===== config.mk =====
export PLATFORM = ihp-sg13g2
export DESIGN_NAME = seq_alu
export DESIGN_NICKNAME = d
export VERILOG_FILES = /design/src/rtl/seq_alu.sv
export SDC_FILE = /design/constraint.sdc
export NUM_CORES = 1
export LEC_CHECK = 0
export BUFFER_PORTS_ARGS = -buffer_cell sg13g2_buf_2
export CAP_MARGIN = 25
export CORE_ASPECT_RATIO = 1.75
export CORE_MARGIN = 20
export CORE_UTILIZATION = 30
export CTS_CLUSTER_SIZE = 7
export DETAILED_ROUTE_END_ITERATION = 16
export PLACE_DENSITY = 0.5
export SYNTH_ARGS = -nofsm -noshare
export SYNTH_HDL_FRONTEND = slang
export SYNTH_SLANG_ARGS = --single-unit
export TNS_END_PERCENT = 50

===== constraint.sdc =====
create_clock -name Clk -period 2.41 [get_ports Clk]
set_input_delay 0.482 -clock Clk [delete_from_list [all_inputs] [get_ports Clk]]
set_output_delay 0.482 -clock Clk [all_outputs]
set_load 0.01 [all_outputs]

===== src/rtl/seq_alu.sv =====
// Registered ALU with valid/ready on both sides; single-cycle ops plus a
// W-cycle shift-add multiply that stalls issue while it runs.
//
// state | meaning
// IDLE  | no result held, ready for an op
// MUL   | shift-add multiply iterating, issue stalled
// DONE  | result held on outputs until the consumer takes it
module seq_alu #(
  parameter int W    = 8,
  parameter int IMMW = 3
) (
  input  logic            Clk,
  input  logic            Reset_n,
  input  logic            InValid,
  output logic            InReady,
  input  logic [3:0]      Aluop,
  input  logic [IMMW-1:0] Imm,
  input  logic [W-1:0]    DatA,
  input  logic [W-1:0]    DatB,
  output logic            OutValid,
  input  logic            OutReady,
  output logic [W-1:0]    Rslt,
  output logic            Zero,
  output logic            Par,
  output logic            Jen,
  output logic            SCo,
  output logic            Busy
);

  localparam int CW = $clog2(W + 1);
  localparam logic [W-1:0] W_MOD = W'(W);

  typedef enum logic [1:0] {S_IDLE, S_MUL, S_DONE} state_t;
  state_t r_state, w_state_nxt;

  logic [W-1:0]   r_rslt;
  logic           r_zero, r_par, r_jen, r_sco;
  logic [2*W-1:0] r_mcand, r_acc;
  logic [W-1:0]   r_mplr;
  logic [CW-1:0]  r_cnt;

  logic           w_accept, w_is_mul, w_mul_last;
  logic [W-1:0]   w_rslt, w_pop, w_shl, w_shr, w_rot_amt;
  logic           w_jen, w_sco;
  logic [W:0]     w_add, w_sub, w_addi, w_subi;
  logic [IMMW-1:0] w_imm_mag;
  logic [2*W-1:0] w_rot2, w_acc_nxt;

  assign w_accept   = InValid && InReady;
  assign w_is_mul   = (Aluop == 4'b1100);
  assign w_mul_last = (r_cnt == CW'(1));

  assign w_add  = {1'b0, DatA} + {1'b0, DatB};
  assign w_sub  = {1'b0, DatA} - {1'b0, DatB};
  assign w_addi = {1'b0, DatA} + (W+1)'(Imm);
  assign w_subi = {1'b0, DatA} - (W+1)'(Imm);

  // Negative immediates shift right by their magnitude; oversize shifts fall out as 0.
  assign w_imm_mag = Imm[IMMW-1] ? (~Imm + 1'b1) : Imm;
  assign w_shl     = DatA << w_imm_mag;
  assign w_shr     = DatA >> w_imm_mag;

  assign w_rot_amt = DatB % W_MOD;
  assign w_rot2    = {DatA, DatA} << w_rot_amt;

  assign w_acc_nxt = r_acc + (r_mplr[0] ? r_mcand : '0);

  always_comb begin
    w_pop = '0;
    for (int i = 0; i < W; i++) w_pop = w_pop + W'(DatA[i]);
  end

  always_comb begin
    w_rslt = '0;
    w_jen  = 1'b0;
    w_sco  = 1'b0;
    case (Aluop)
      4'b0000: w_rslt = DatA ^ DatB;
      4'b0001: {w_sco, w_rslt} = w_add;
      4'b0010: {w_sco, w_rslt} = w_sub;
      4'b0011: w_rslt = (DatA == '0) ? W'(1) : '0;
      4'b0100: w_rslt = ~DatA;
      4'b0101: w_rslt = w_pop;
      4'b0110: w_jen = (DatA < DatB);
      4'b0111: w_jen = ($signed(DatA) < $signed(DatB));
      4'b1000: w_rslt = DatA;
      4'b1001: w_rslt = Imm[IMMW-1] ? w_shr : w_shl;
      4'b1010: {w_sco, w_rslt} = w_addi;
      4'b1011: {w_sco, w_rslt} = w_subi;
      4'b1101: w_rslt = w_rot2[2*W-1:W];
      default: ;
    endcase
  end

  always_ff @(posedge Clk or negedge Reset_n) begin
    if (!Reset_n) r_state <= S_IDLE;
    else          r_state <= w_state_nxt;
  end

  always_comb begin
    w_state_nxt = r_state;
    case (r_state)
      S_IDLE: if (w_accept) w_state_nxt = w_is_mul ? S_MUL : S_DONE;
      S_MUL:  if (w_mul_last) w_state_nxt = S_DONE;
      S_DONE: if (OutReady) begin
        if (w_accept) w_state_nxt = w_is_mul ? S_MUL : S_DONE;
        else          w_state_nxt = S_IDLE;
      end
      default: w_state_nxt = S_IDLE;
    endcase
  end

  always_comb begin
    InReady  = (r_state == S_IDLE) || ((r_state == S_DONE) && OutReady);
    OutValid = (r_state == S_DONE);
    Busy     = (r_state == S_MUL);
  end

  always_ff @(posedge Clk or negedge Reset_n) begin
    if (!Reset_n) begin
      r_rslt  <= '0;
      r_zero  <= 1'b0;
      r_par   <= 1'b0;
      r_jen   <= 1'b0;
      r_sco   <= 1'b0;
      r_mcand <= '0;
      r_mplr  <= '0;
      r_acc   <= '0;
      r_cnt   <= '0;
    end else if (w_accept) begin
      if (w_is_mul) begin
        r_mcand <= {{W{1'b0}}, DatA};
        r_mplr  <= DatB;
        r_acc   <= '0;
        r_cnt   <= CW'(W);
      end else begin
        r_rslt <= w_rslt;
        r_zero <= (w_rslt == '0);
        r_par  <= ^w_rslt;
        r_jen  <= w_jen;
        r_sco  <= w_sco;
      end
    end else if (r_state == S_MUL) begin
      r_acc   <= w_acc_nxt;
      r_mcand <= r_mcand << 1;
      r_mplr  <= r_mplr >> 1;
      r_cnt   <= r_cnt - CW'(1);
      // Final iteration: publish the product straight from the adder output.
      if (w_mul_last) begin
        r_rslt <= w_acc_nxt[W-1:0];
        r_zero <= (w_acc_nxt[W-1:0] == '0);
        r_par  <= ^w_acc_nxt[W-1:0];
        r_jen  <= 1'b0;
        r_sco  <= |w_acc_nxt[2*W-1:W];
      end
    end
  end

  assign Rslt = r_rslt;
  assign Zero = r_zero;
  assign Par  = r_par;
  assign Jen  = r_jen;
  assign SCo  = r_sco;

endmodule


== Word-level counts from Yosys, hierarchy flattened ==
Cells that the tools add are included.

* Register bits after elaboration: 58
* Bits in latches: 0
* Bits in writable memories: 0
* ROM bits: 0
* Bits of input ports: 27
* Output and inout bits: 15
* Memories kept: 0

* Add/subtract/negate cells: 14
* Multipliers: 0
* Divide/modulo/power cells: 0
* $lt $le $gt $ge: 2
* Equality and inequality tests: 21
* Shift operators: 3
* Mux-type cells: 45
* Bitwise logic cells: 3
* Reductions and logical operators: 16

{| class="wikitable"
|+ Operators by type and width
! operator !! count
|-
| 16-bit 2-to-1 mux || 7
|-
| 8-bit case mux with 11 select lines || 1
|-
| 8-bit 2-to-1 mux || 8
|-
| 4-bit equality test, second input constant || 6
|-
| 8-bit zero test || 3
|-
| 1-bit 2-to-1 mux || 17
|-
| 16-bit adder || 1
|-
| 4-bit by 3-bit equality test with 1-bit output, second input constant || 4
|-
| 8-bit less-than comparator || 2
|-
| 8-bit parity || 2
|-
| 16-bit by 3-bit left shift with 16-bit output || 1
|-
| 4-bit 2-to-1 mux || 3
|-
| 2-bit 2-to-1 mux || 5
|-
| 8-bit by 3-bit adder with 9-bit output || 1
|-
| 8-bit by 8-bit adder with 9-bit output || 1
|-
| 8-bit by 3-bit subtractor with 9-bit output || 1
|-
| 8-bit by 8-bit subtractor with 9-bit output || 1
|-
| 7-bit by 1-bit adder with 8-bit output || 1
|-
| 4-bit by 1-bit equality test with 1-bit output, second input constant || 2
|-
| 4-bit by 2-bit equality test with 1-bit output, second input constant || 2
|-
| 8-bit inverter || 1
|-
| 8-bit OR reduction || 1
|-
| 8-bit by 3-bit left shift with 8-bit output || 1
|-
| 8-bit by 3-bit right shift with 8-bit output || 1
|-
| 25 further kinds || 31
|}

== Depth between registers and ports, before layout ==
Gate-level depths: netlist of the first run.

* Word-level depth: 11
* Mapped depth: 15
* Depth with buffers taken out: 12

== Worst setup path before layout of the first run ==
Ideal clock, no wire load.

* Path type: input to register
* From: input DatB[0]
* To: register r_par, in the netlist Par
* Setup time: 128 ps
* Data arrival time: 2129 ps
* Slack: 153 ps
* Stages: 11
* Path buffers: 2
* Cells stage by stage: buf_2 buf_1 mux4_1 mux2_1 a221oi_1 nand4_1 xnor2_1 xnor2_1 xnor2_1 xnor2_1 o21ai_1

* Longest elaborated chain between the ends: 5

{| class="wikitable"
|+ RTL lines
! element !! RTL line !! source
|-
| from (decl) || 19 || <nowiki>input logic [W-1:0] DatB,</nowiki>
|-
| 8-bit by 8-bit subtractor with 9-bit output, or another cell as far along || 54 || <nowiki>assign w_sub = {1'b0, DatA} - {1'b0, DatB};</nowiki>
|-
| 8-bit case mux with 11 select lines * || 77 || <nowiki>case (Aluop)</nowiki>
|-
| 8-bit parity * || 139 || <nowiki>r_par <= ^w_rslt;</nowiki>
|-
| 1-bit 2-to-1 mux * || 131 || <nowiki>if (w_is_mul) begin</nowiki>
|-
| 1-bit 2-to-1 mux * || 130 || <nowiki>end else if (w_accept) begin</nowiki>
|-
| to (signal assigned) || 139 ||
|-
| to (signal assigned) || 152 || <nowiki>r_par <= ^w_acc_nxt[W-1:0];</nowiki>
|-
| to (decl) || 37 || <nowiki>logic r_zero, r_par, r_jen, r_sco;</nowiki>
|}

Every way passes the cells marked *; elsewhere a longest branch is shown, timed or not. The select of a mux whose other input is x is not followed.
A chain may end at the register's enable or synchronous reset.

== Worst setup path after layout of the first run ==
* From: input DatB[0]
* To: register r_zero, in the netlist Zero

* Longest elaborated chain between the ends: 5

{| class="wikitable"
|+ RTL lines
! element !! RTL line !! source
|-
| 8-bit by 8-bit subtractor with 9-bit output, or another cell as far along || 54 ||
|-
| 8-bit case mux with 11 select lines * || 77 ||
|-
| 8-bit zero test * || 138 || <nowiki>r_zero <= (w_rslt == '0);</nowiki>
|-
| 1-bit 2-to-1 mux * || 131 ||
|-
| 1-bit 2-to-1 mux * || 130 ||
|-
| to (signal assigned) || 138 ||
|-
| to (signal assigned) || 151 || <nowiki>r_zero <= (w_acc_nxt[W-1:0] == '0);</nowiki>
|-
| to (decl) || 37 ||
|}

Marked as above.

==> results of run 1 <==
cells in the final DEF (no fill, tap or decap), types with 6 or more instances in the layout:
| master | netlist | final |
|---|---|---|
| buf_4 | 6 | 9 |
| nand3_1 | 39 | 39 |
| a22oi_1 | 31 | 31 |
| nor4_1 | 11 | 11 |
| nor2b_1 | 23 | 23 |
| or3_1 | 6 | 6 |
| dfrbpq_1 | 58 | 58 |
| buf_2 | 12 | 73 |
| nor3_1 | 28 | 27 |
| xnor2_1 | 60 | 60 |
| nor2_1 | 78 | 78 |
| xor2_1 | 8 | 8 |
| o21ai_1 | 124 | 124 |
| inv_1 | 42 | 48 |
| nand2_1 | 115 | 115 |
| a21oi_1 | 69 | 69 |
| a21o_1 | 14 | 14 |
| nand2b_1 | 24 | 24 |
| nand4_1 | 11 | 11 |
| a221oi_1 | 21 | 21 |
| mux2_1 | 20 | 20 |
| or2_1 | 12 | 12 |
| mux4_1 | 11 | 11 |
| and2_1 | 30 | 30 |
| buf_16 | 3 | 8 |
| buf_1 | 79 | 177 |
| buf_8 | 4 | 22 |
cell type report:
| cell class | count | share of cell area |
|---|---|---|
| repair buffers | 264 | 0.158 |
| clock inverters | 6 | 0.00236 |
| inverters | 42 | 0.0165 |
| flip-flops and latches | 58 | 0.205 |
| clock buffers | 25 | 0.0551 |
| multi-input cells | 758 | 0.563 |
how the worst max path moves through the flow:
stage / startpoint / endpoint / slack, ps / cells past startpoint
after floorplan: DatB[0] / Par$_DFFE_PN0P_ / 150 / 11
after global placement: DatA[0] / Par$_DFFE_PN0P_ / -70 / 14
after detailed placement: DatB[0] / Zero$_DFFE_PN0P_ / -80 / 12
after CTS: r_acc[4]$_DFFE_PN0P_ / SCo$_DFFE_PN0P_ / 90 / 13
after global routing: r_acc[4]$_DFFE_PN0P_ / SCo$_DFFE_PN0P_ / 40 / 13
final: DatB[0] / Zero$_DFFE_PN0P_ / 160 / 12
cells in the mapped netlist:
| cell type | n | area share |
|---|---|---|
| nor4_2 | 1 | 0.0018 |
| nand4_1 | 11 | 0.010 |
| mux4_1 | 11 | 0.035 |
| buf_8 | 4 | 0.0080 |
| xor2_1 | 8 | 0.0098 |
| nor2_1 | 78 | 0.048 |
| nand2_1 | 115 | 0.070 |
| nor4_1 | 11 | 0.010 |
| mux2_1 | 20 | 0.031 |
| nand2b_2 | 2 | 0.0024 |
| o21ai_1 | 124 | 0.095 |
| buf_4 | 6 | 0.0073 |
| xnor2_1 | 60 | 0.073 |
| or2_1 | 12 | 0.0092 |
| and3_1 | 5 | 0.0054 |
| a221oi_1 | 21 | 0.026 |
| nand3_1 | 39 | 0.030 |
| nand2b_1 | 24 | 0.018 |
| a21oi_1 | 69 | 0.053 |
| a22oi_1 | 31 | 0.028 |
| and2_1 | 30 | 0.023 |
| nand3b_1 | 4 | 0.0043 |
| and4_1 | 5 | 0.0061 |
| nor2b_1 | 23 | 0.018 |
| dfrbpq_1 | 58 | 0.24 |
| inv_1 | 42 | 0.019 |
| a21oi_2 | 2 | 0.0024 |
| nand2_2 | 1 | 0.00092 |
| a21o_1 | 14 | 0.015 |
| or4_1 | 3 | 0.0037 |
| buf_16 | 3 | 0.011 |
| or3_1 | 6 | 0.0064 |
| buf_2 | 12 | 0.0092 |
| buf_1 | 79 | 0.048 |
| nor3_1 | 28 | 0.021 |
power groups by stage:
stage	Combinational, mW	Clock, mW	Sequential, mW
floorplan	1.64	0	1.95
global placement	1.94	0	2.12
detailed placement	1.95	0	2.12
CTS	1.96	1.42	2.12
global route	2.18	1.47	2.16
finish	1.96	1.41	2.11
metal layers:
| metal | vias to the layer above | routed length [µm] |
|---|---|---|
| Metal3 | 292 | 10500 |
| Metal5 | - | 0 |
| Metal2 | 3464 | 20000 |
| Metal1 | 3759 | - |
| Metal4 | 0 | 2580 |
registers in the layout (all words and copies together), names as in the netlist:
register and flops:
r_mcand 16, r_cnt 4, Rslt 8, r_mplr 8, Par 1, Zero 1, SCo 1, Jen 1
r_acc 16, r_state 2
kinds of logic (layout without fill, tap and decap cells):
group / after synthesis / after routing / synth area share
AOI/OAI and AO/OA: 261 / 261 / 0.219
muxes: 31 / 31 / 0.0659
buffers and inverters: 146 / 337 / 0.104
and+or+nand+nor: 398 / 398 / 0.289
xor gates and xnor gates: 68 / 68 / 0.0832
DFF: 58 / 58 / 0.240
timing repair:
action	in CTS	in global routing
setup endpoints to repair	0	1
setup buffers	0	3
gates resized for setup	0	1
per-stage QoR:
step	cells	hold WS (ps)
finish	1153	281
global route	1153	303
CTS	1150	285
detailed placement	1119	279
global placement	1119	272
floorplan	962	262
worst max-delay path, delay by kind of cell:
family / cells / cell delay, ps
buf+inv: 4 / 690
simple gates: 5 / 670
mux: 2 / 400
compound gates: 1 / 170
==> results.yml, run 1 <==
run_status:
  status: "complete, no violations"
pwr:
  power_mw: 5.48
  combPwrFrac: 0.358
  power.share.clock: 0.257
  p_switching_mw: 1.79
  leakagePower_nw: 1590
  p_per_area_mw_per_mm2: 395
  p_sw_frac: 0.326
  pwr-share-seq: 0.385
  internal-power_mw: 3.69
  max-vdd-ir-drop_mv: 30.1
clock_tree:
  cts_buffer_depth: 3
  postCtsHoldBufs: 0
  cts_buffers: 25
  cts.sinks: 58
  clk_pin_slew_worst_paths_ps: 20
  cts_tree: "built"
  root_buffer: "buf_8"
  cts-htree-levels: 4
  worstSkewPairLatency_ps: 280
floorplan:
  rows: 68
  start_util: 0.308
  die_w_um: 190
  ios: 42
  dieHeight_um: 303
  die-area_mm2: 0.0577
  tap_cells: 0
  core-area_mm2: 0.0385
routing:
  via_count: 7515
  viasPerCell: 6.52
  wl_per_cell_um: 28.7
  drt_wl_total_mm: 33.1
  first_pass_iters: 4
  route.detailed.drc: 0
  drt_iter0_markers: 455
  ant_nets: 0
cells_and_area:
  drive_above_1_share: 0.103
  multi_input_area_mm2: 0.00780
  antenna_cells: 0
  utilization: 0.360
  final_cell_area_mm2: 0.0139
  fillers: 2654
  seq_area_mm2: 0.00284
  syn2layout_area_growth_pct: 16.9
  finish.net_count: 1176
run:
  maxCapViolations: 0
synthesis:
  postSynthCellCount: 962
  yosysWarnings: 1
  ys_seq_area_frac: 0.240
  syn_area_mm2: 0.0119
  syn-mean-instance-area_um2: 12.3
  synth.net_count: 989
  ys_ff_latch: 58
  yosys.cell_types.count: 35
timing:
  max_freq_ghz: 0.445
  relSlewSlack: 0.876
  rsz0062_at_grt: "no"
  finClkSkew_ps: 4.76
  setup_tns_ps: 0
  drv_slew: 0
  period_share: 0.933
  finalSetupViolCount: 0
  min_period_ps: 2250
  drv_fanout: 0
  hold_viol_final: 0
  worstMarginPinSlew_ps: 310
  layout_setup_ws_ps: 162
min_path:
  min_path_type: "reg2reg"
  min_from: "r_mplr[3]$_DFFE_PN0P_"
  hold-path-endpoint: "r_mplr[3]$_DFFE_PN0P_"
  holdPathStages: 2
grt:
  antenna_found_initial: 0
  grtUsageTotal: 0.0759
  grt_use_metal4: 0.00494
  use_metal3: 0.0830
  use_metal2: 0.233
  grt.overflow.total: 0
  grt_start_max_net_pins: 9
  grt_pass1_wl_mm: 49.7
  top_usage_layer: "Metal2"
  grt_pass1_vias: 7031
setup_path:
  rr_endpoint: "SCo$_DFFE_PN0P_"
  path_cells: "buf_2 -> buf_1 -> buf_1 -> mux4_1 -> and2_1 -> o21ai_1 -> nand4_1 -> buf_4 -> or4_1 -> nor4_1 -> nand2b_1 -> mux2_1"
  reg2reg_depth: 14
  rr_startpoint: "r_mcand[5]$_DFFE_PN0P_"
  crit_required_ps: 2570
  crit_path_frequent_cell: "buf_1"
  crit_path_max_incr_delay_ps: 300
  endpoint_kind: "flop"
  cpMaxStageDelayCell: "mux4_1"
  worstSetupPathType: "in2reg"
  arrival_ps: 2410
  crit_fanout: 7
  rrSetupSlack_ps: 190
  start_kind: "primary input"
placement:
  numPortBuffers: 41
  gp_congestion: 0.494
  dpl.hpwl_mm: 27.5
  pre_cts_ws_ps: -78.7
  place_area_mm2: 0.0130
(Power assumes the default switching activity.)
==> inputs of run 2 (changes only) <==
--- a/config.mk
+++ b/config.mk
@@ -12,7 +12,6 @@
 export CORE_UTILIZATION = 30
 export CTS_CLUSTER_SIZE = 7
 export DETAILED_ROUTE_END_ITERATION = 16
-export PLACE_DENSITY = 0.5
 export SYNTH_ARGS = -nofsm -noshare
 export SYNTH_HDL_FRONTEND = slang
 export SYNTH_SLANG_ARGS = --single-unit
==> run 2 against run 1 <==
  * The flow now finishes with violations (fanout limit)
  * Sequential power is essentially flat
  * Cell count down 1.7%
  * Global-route usage fell by 0.41 points
==> results.yml, run 2 (synthesis results as in run 1) <==
clock_tree:
  cts_buffers: 17
  postCtsHoldBufs: 0
  cts.sinks: 58
  cts_buffer_depth: 2
  clk_pin_slew_worst_paths_ps: 30
  worstSkewPairLatency_ps: 300
  cts-resized-gates: 0
  root_buffer: "buf_8"
  cts_tree: "built"
  cts-htree-levels: 4
setup_path:
  endpoint_kind: "flop"
  worstSetupPathType: "reg2reg"
  arrival_ps: 2400
  crit_required_ps: 2580
  reg2reg_depth: 15
  start_kind: "flop"
  crit_fanout: 8
placement:
  place_area_mm2: 0.0129
  gp_congestion: 0.504
  dpl.hpwl_mm: 26.0
  numPortBuffers: 41
timing:
  worstMarginPinSlew_ps: 425
  max_freq_ghz: 0.448
  min_period_ps: 2230
  hold_viol_final: 0
  relSlewSlack: 0.831
  finalSetupViolCount: 0
  drv_fanout: 1
  drv_slew: 0
  hold_slack_ps: 282
  period_share: 0.926
  finClkSkew_ps: 12.0
pwr:
  combPwrFrac: 0.356
  p_per_area_mw_per_mm2: 394
  power.share.clock: 0.255
  power_mw: 5.41
  pwr-share-seq: 0.389
  internal-power_mw: 3.67
  p_switching_mw: 1.74
  leakagePower_nw: 1600
  p_sw_frac: 0.321
  max-vdd-ir-drop_mv: 13.3
run_status:
  violations: "fanout limit"
  status: "finished, violations left"
cells_and_area:
  multi_input_area_mm2: 0.00779
  fillers: 2611
  reg_top3: "r_acc x16, r_mcand x16"
  finish.net_count: 1156
  most-common-layout-cells: "169 x buf_1, 124 x o21ai_1, 115 x nand2_1"
  final_cell_area_mm2: 0.0137
  final_common_cell: "buf_1"
  seq_area_mm2: 0.00284
  drive_above_1_share: 0.0936
  antenna_cells: 0
  syn2layout_area_growth_pct: 15.8
grt:
  grtUsageTotal: 0.0719
  grt_pass1_vias: 6993
  grt_pass1_wl_mm: 47.5
  use_metal2: 0.209
  grt_use_metal4: 0.0134
  use_metal3: 0.0804
  grt.overflow.total: 0
  top_usage_layer: "Metal2"
  antenna_found_initial: 0
  grt_start_max_net_pins: 17
floorplan:
  die-area_mm2: 0.0577
  dieHeight_um: 303
  die_w_um: 190
  ios: 42
  start_util: 0.308
  tap_cells: 0
  rows: 68
  core-area_mm2: 0.0385
routing:
  first_pass_iters: 5
  viasPerCell: 6.77
  drt_wl_total_mm: 31.3
  ant_nets: 0
  drt_iter0_markers: 611
  route.detailed.drc: 0
  wl_per_cell_um: 27.6
  via_count: 7669
min_path:
  min_path_type: "reg2reg"
  holdPathStages: 2
run:
  maxCapViolations: 0
==> run 2: cell count changes in the layout (fill, tap and decap cells not counted) <==
cell and delta:
nor3_2 -1, nor3_1 +1, buf_16 +8, buf_8 -16
buf_4 -1, buf_2 -3, buf_1 -8
==> run 2: power groups by stage <==
stage	Sequential, mW	Combinational [mW]	Clock (mW)
floorplan	1.95	1.64	0
global placement	2.12	1.87	0
detailed placement	2.12	1.90	0
CTS	2.11	1.91	1.39
global route	2.15	2.13	1.43
finish	2.11	1.92	1.38
==> run 2: worst max-delay path: stages, from the launching register on <==
cell and delay (ps):
dfrbpq_1 260, o21ai_1 100, and4_1 110, nor3_1 180, a221oi_1 80, buf_2 110, o21ai_1 200, a21o_1 190
a221oi_1 80, buf_2 120, buf_1 70, o21ai_1 90, nand3b_1 170, xor2_1 150, nor4_2 120, o21ai_1 80
==> run 2: cell type report <==
cell class / instances / area share
inverter: 42 / 0.0166
timing repair buffer: 252 / 0.153
clock inverter: 6 / 0.00238
clock buffer: 17 / 0.0545
sequential: 58 / 0.207
multi-input combinational: 758 / 0.567
==> run 2: metal layers <==
metal	routed length (µm)	share of wire
Metal2	17400	0.56
Metal3	10100	0.32
Metal4	3690	0.12
Metal5	1	0.000032
==> run 2: timing repair <==
action,4_1_cts,5_1_grt
endpoints found under the setup margin,1,1
pin swaps,1,2
setup buffers,1,1
==> run 2: worst paths after layout <==
kind | start | end | slack, ps
max in group asynchronous | Reset_n | r_cnt[2]$_DFFE_PN0P_ | 1430
max reg2reg | r_mcand[5]$_DFFE_PN0P_ | SCo$_DFFE_PN0P_ | 180
min | r_mplr[6]$_DFFE_PN0P_ | r_mplr[6]$_DFFE_PN0P_ | 280
min in group asynchronous | Reset_n | r_mplr[7]$_DFFE_PN0P_ | 410
min reg2reg | r_mplr[6]$_DFFE_PN0P_ | r_mplr[6]$_DFFE_PN0P_ | 280
max | r_mcand[5]$_DFFE_PN0P_ | SCo$_DFFE_PN0P_ | 180
==> run 2: metrics by stage <==
stage / utilization / instances / TNS [ps] / setup WS (ps)
floorplan: - / 962 / 0 / 153
global placement: 0.336 / 1108 / -226 / -124
detailed placement: 0.336 / 1108 / -280 / -141
CTS: 0.357 / 1132 / 0 / 108
global route: 0.357 / 1133 / -20.2 / -20.2
finish: 0.357 / 1133 / 0 / 179
==> inputs of run 3 (changes only) <==
==> constraint.sdc (replaced) <==
create_clock -name Clk -period 2.55 [get_ports Clk]
set_input_delay 0.51 -clock Clk [delete_from_list [all_inputs] [get_ports Clk]]
set_output_delay 0.51 -clock Clk [all_outputs]
set_load 0.01 [all_outputs]
==> run 3 against run 2 <==
  * The run still ends with fanout limit unresolved
  * Sequential power decreased by 5%
  * Combinational power shrank 9%
  * Critical path depth down 2
  * Fmax is 2.6% lower
  * Die area unchanged
  * Global-route usage fell by 0.19 points
  * Power down 6.9%
  * Clock skew shrank 1.5 ps
  * Critical path type unchanged
  * Largest power group unchanged
  * Highest routed layer unchanged
==> results.yml, run 3 (synthesis results as in run 1) <==
clock_tree:
  clk_pin_slew_worst_paths_ps: 30
  cts.sinks: 58
  cts-htree-levels: 4
  cts_buffer_depth: 2
  root_buffer: "buf_8"
  worstSkewPairLatency_ps: 290
  cts_tree: "built"
  cts_buffers: 17
  postCtsHoldBufs: 0
pwr:
  pwr-share-seq: 0.396
  combPwrFrac: 0.346
  p_per_area_mw_per_mm2: 381
  internal-power_mw: 3.43
  power.share.clock: 0.257
  p_switching_mw: 1.60
  leakagePower_nw: 1640
  p_sw_frac: 0.318
  max-vdd-ir-drop_mv: 8.07
cells_and_area:
  final_common_cell: "o21ai_1"
  reg_top3: "r_acc x16, r_mcand x16"
  most-common-layout-cells: "124 x o21ai_1, 122 x buf_1, 115 x nand2_1"
  finish.net_count: 1096
  syn2layout_area_growth_pct: 11.4
  seq_area_mm2: 0.00284
  drive_above_1_share: 0.0867
  fillers: 2602
  multi_input_area_mm2: 0.00779
  antenna_cells: 0
  final_cell_area_mm2: 0.0132
routing:
  drt_wl_total_mm: 30.0
  ant_nets: 0
  route.detailed.drc: 0
  via_count: 7254
  wl_per_cell_um: 28.0
  viasPerCell: 6.76
  first_pass_iters: 5
  drt_iter0_markers: 646
grt:
  grt_start_max_net_pins: 17
  use_metal3: 0.0786
  use_metal2: 0.206
  grt_pass1_vias: 6680
  antenna_found_initial: 0
  top_usage_layer: "Metal2"
  grt_use_metal4: 0.0102
  grt.overflow.total: 0
  grtUsageTotal: 0.0700
  grt_pass1_wl_mm: 46.3
setup_path:
  worstSetupPathType: "reg2reg"
  crit_required_ps: 2720
  start_kind: "flop"
  arrival_ps: 2460
  endpoint_kind: "flop"
  crit_fanout: 8
timing:
  finalSetupViolCount: 0
  hold_viol_final: 0
  worstMarginPinSlew_ps: 323
  min_period_ps: 2290
  setup_tns_ps: 0
  drv_slew: 0
  max_freq_ghz: 0.437
  drv_fanout: 1
  rsz0062_at_grt: "no"
  finClkSkew_ps: 10.5
  relSlewSlack: 0.871
  period_share: 0.898
placement:
  gp_congestion: 0.490
  dpl.hpwl_mm: 24.9
  place_area_mm2: 0.0124
  numPortBuffers: 41
floorplan:
  die_w_um: 190
  die-area_mm2: 0.0577
  core-area_mm2: 0.0385
  rows: 68
  start_util: 0.308
  tap_cells: 0
  ios: 42
  dieHeight_um: 303
run:
  maxCapViolations: 0
run_status:
  status: "finished, violations left"
  violations: "fanout limit"
min_path:
  min_path_type: "reg2reg"
[run 3: cell count changes in the layout (fill, tap and decap cells not counted)]
cell	change
buf_8	-2
buf_1	-47
buf_4	-6
buf_2	-5
[run 3: path summary, 6_finish.rpt]
| kind | endpoint | start | slack, ps | cells past startpoint |
|---|---|---|---|---|
| worst max register to register | SCo$_DFFE_PN0P_ | r_acc[0]$_DFFE_PN0P_ | 260 | 13 |
| min in group asynchronous | r_acc[10]$_DFFE_PN0P_ | Reset_n | 460 | 1 |
| worst min register to register | r_mplr[4]$_DFFE_PN0P_ | r_mplr[4]$_DFFE_PN0P_ | 280 | 2 |
| worst min-delay path | r_mplr[4]$_DFFE_PN0P_ | r_mplr[4]$_DFFE_PN0P_ | 280 | 2 |
| max in group asynchronous | r_state[1]$_DFFE_PN0P_ | Reset_n | 1360 | 4 |
| worst max-delay path | SCo$_DFFE_PN0P_ | r_acc[0]$_DFFE_PN0P_ | 260 | 13 |
[run 3: power by group through the flow]
stage | registers [mW] | logic, mW | clock network, mW
after floorplan | 1.85 | 1.55 | 0
after global placement | 2.00 | 1.71 | 0
after detailed placement | 2.01 | 1.73 | 0
after CTS | 2.00 | 1.74 | 1.32
after global routing | 2.04 | 1.94 | 1.36
final | 2.00 | 1.74 | 1.30
[run 3: area by class of cell]
| type | instances | area share |
|---|---|---|
| multi-input cells | 758 | 0.589 |
| flip-flops and latches | 58 | 0.215 |
| repair buffers | 192 | 0.119 |
| clock buffers | 17 | 0.0567 |
| inverters | 42 | 0.0173 |
| clock inverters | 6 | 0.00247 |
[run 3: stage by stage]
step	cells	power (mW)	utilization	hold WS, ps	worst slack (ps)
2_1_floorplan	962	3.40	-	262	265
3_3_place_gp	1049	3.71	0.323	274	57.3
3_5_place_dp	1049	3.74	0.323	278	14.7
4_1_cts	1072	5.06	0.343	285	167
5_1_grt	1073	5.34	0.343	296	35.6
6_report	1073	5.04	0.343	280	259
[run 3: repair_timing]
item / CTS / global route
setup buffers: 0 / 1
setup endpoints to repair: 0 / 1
gates resized for setup: 0 / 0
[run 3: critical path: stages (launching register included)]
cell and delay (ps):
dfrbpq_1 270, nand3_1 210, a21oi_2 120, nand2_2 70, a221oi_1 130, buf_2 130, o21ai_1 160, a21o_1 170
a221oi_1 280, nand3b_1 160, mux2_1 200, mux2_1 140, a21oi_1 80, o21ai_1 60
[run 3: per-layer routing]
layer,wire (µm),part of all wire
Metal5,4,0.00013
Metal4,3270,0.11
Metal2,16700,0.56
Metal3,9990,0.33
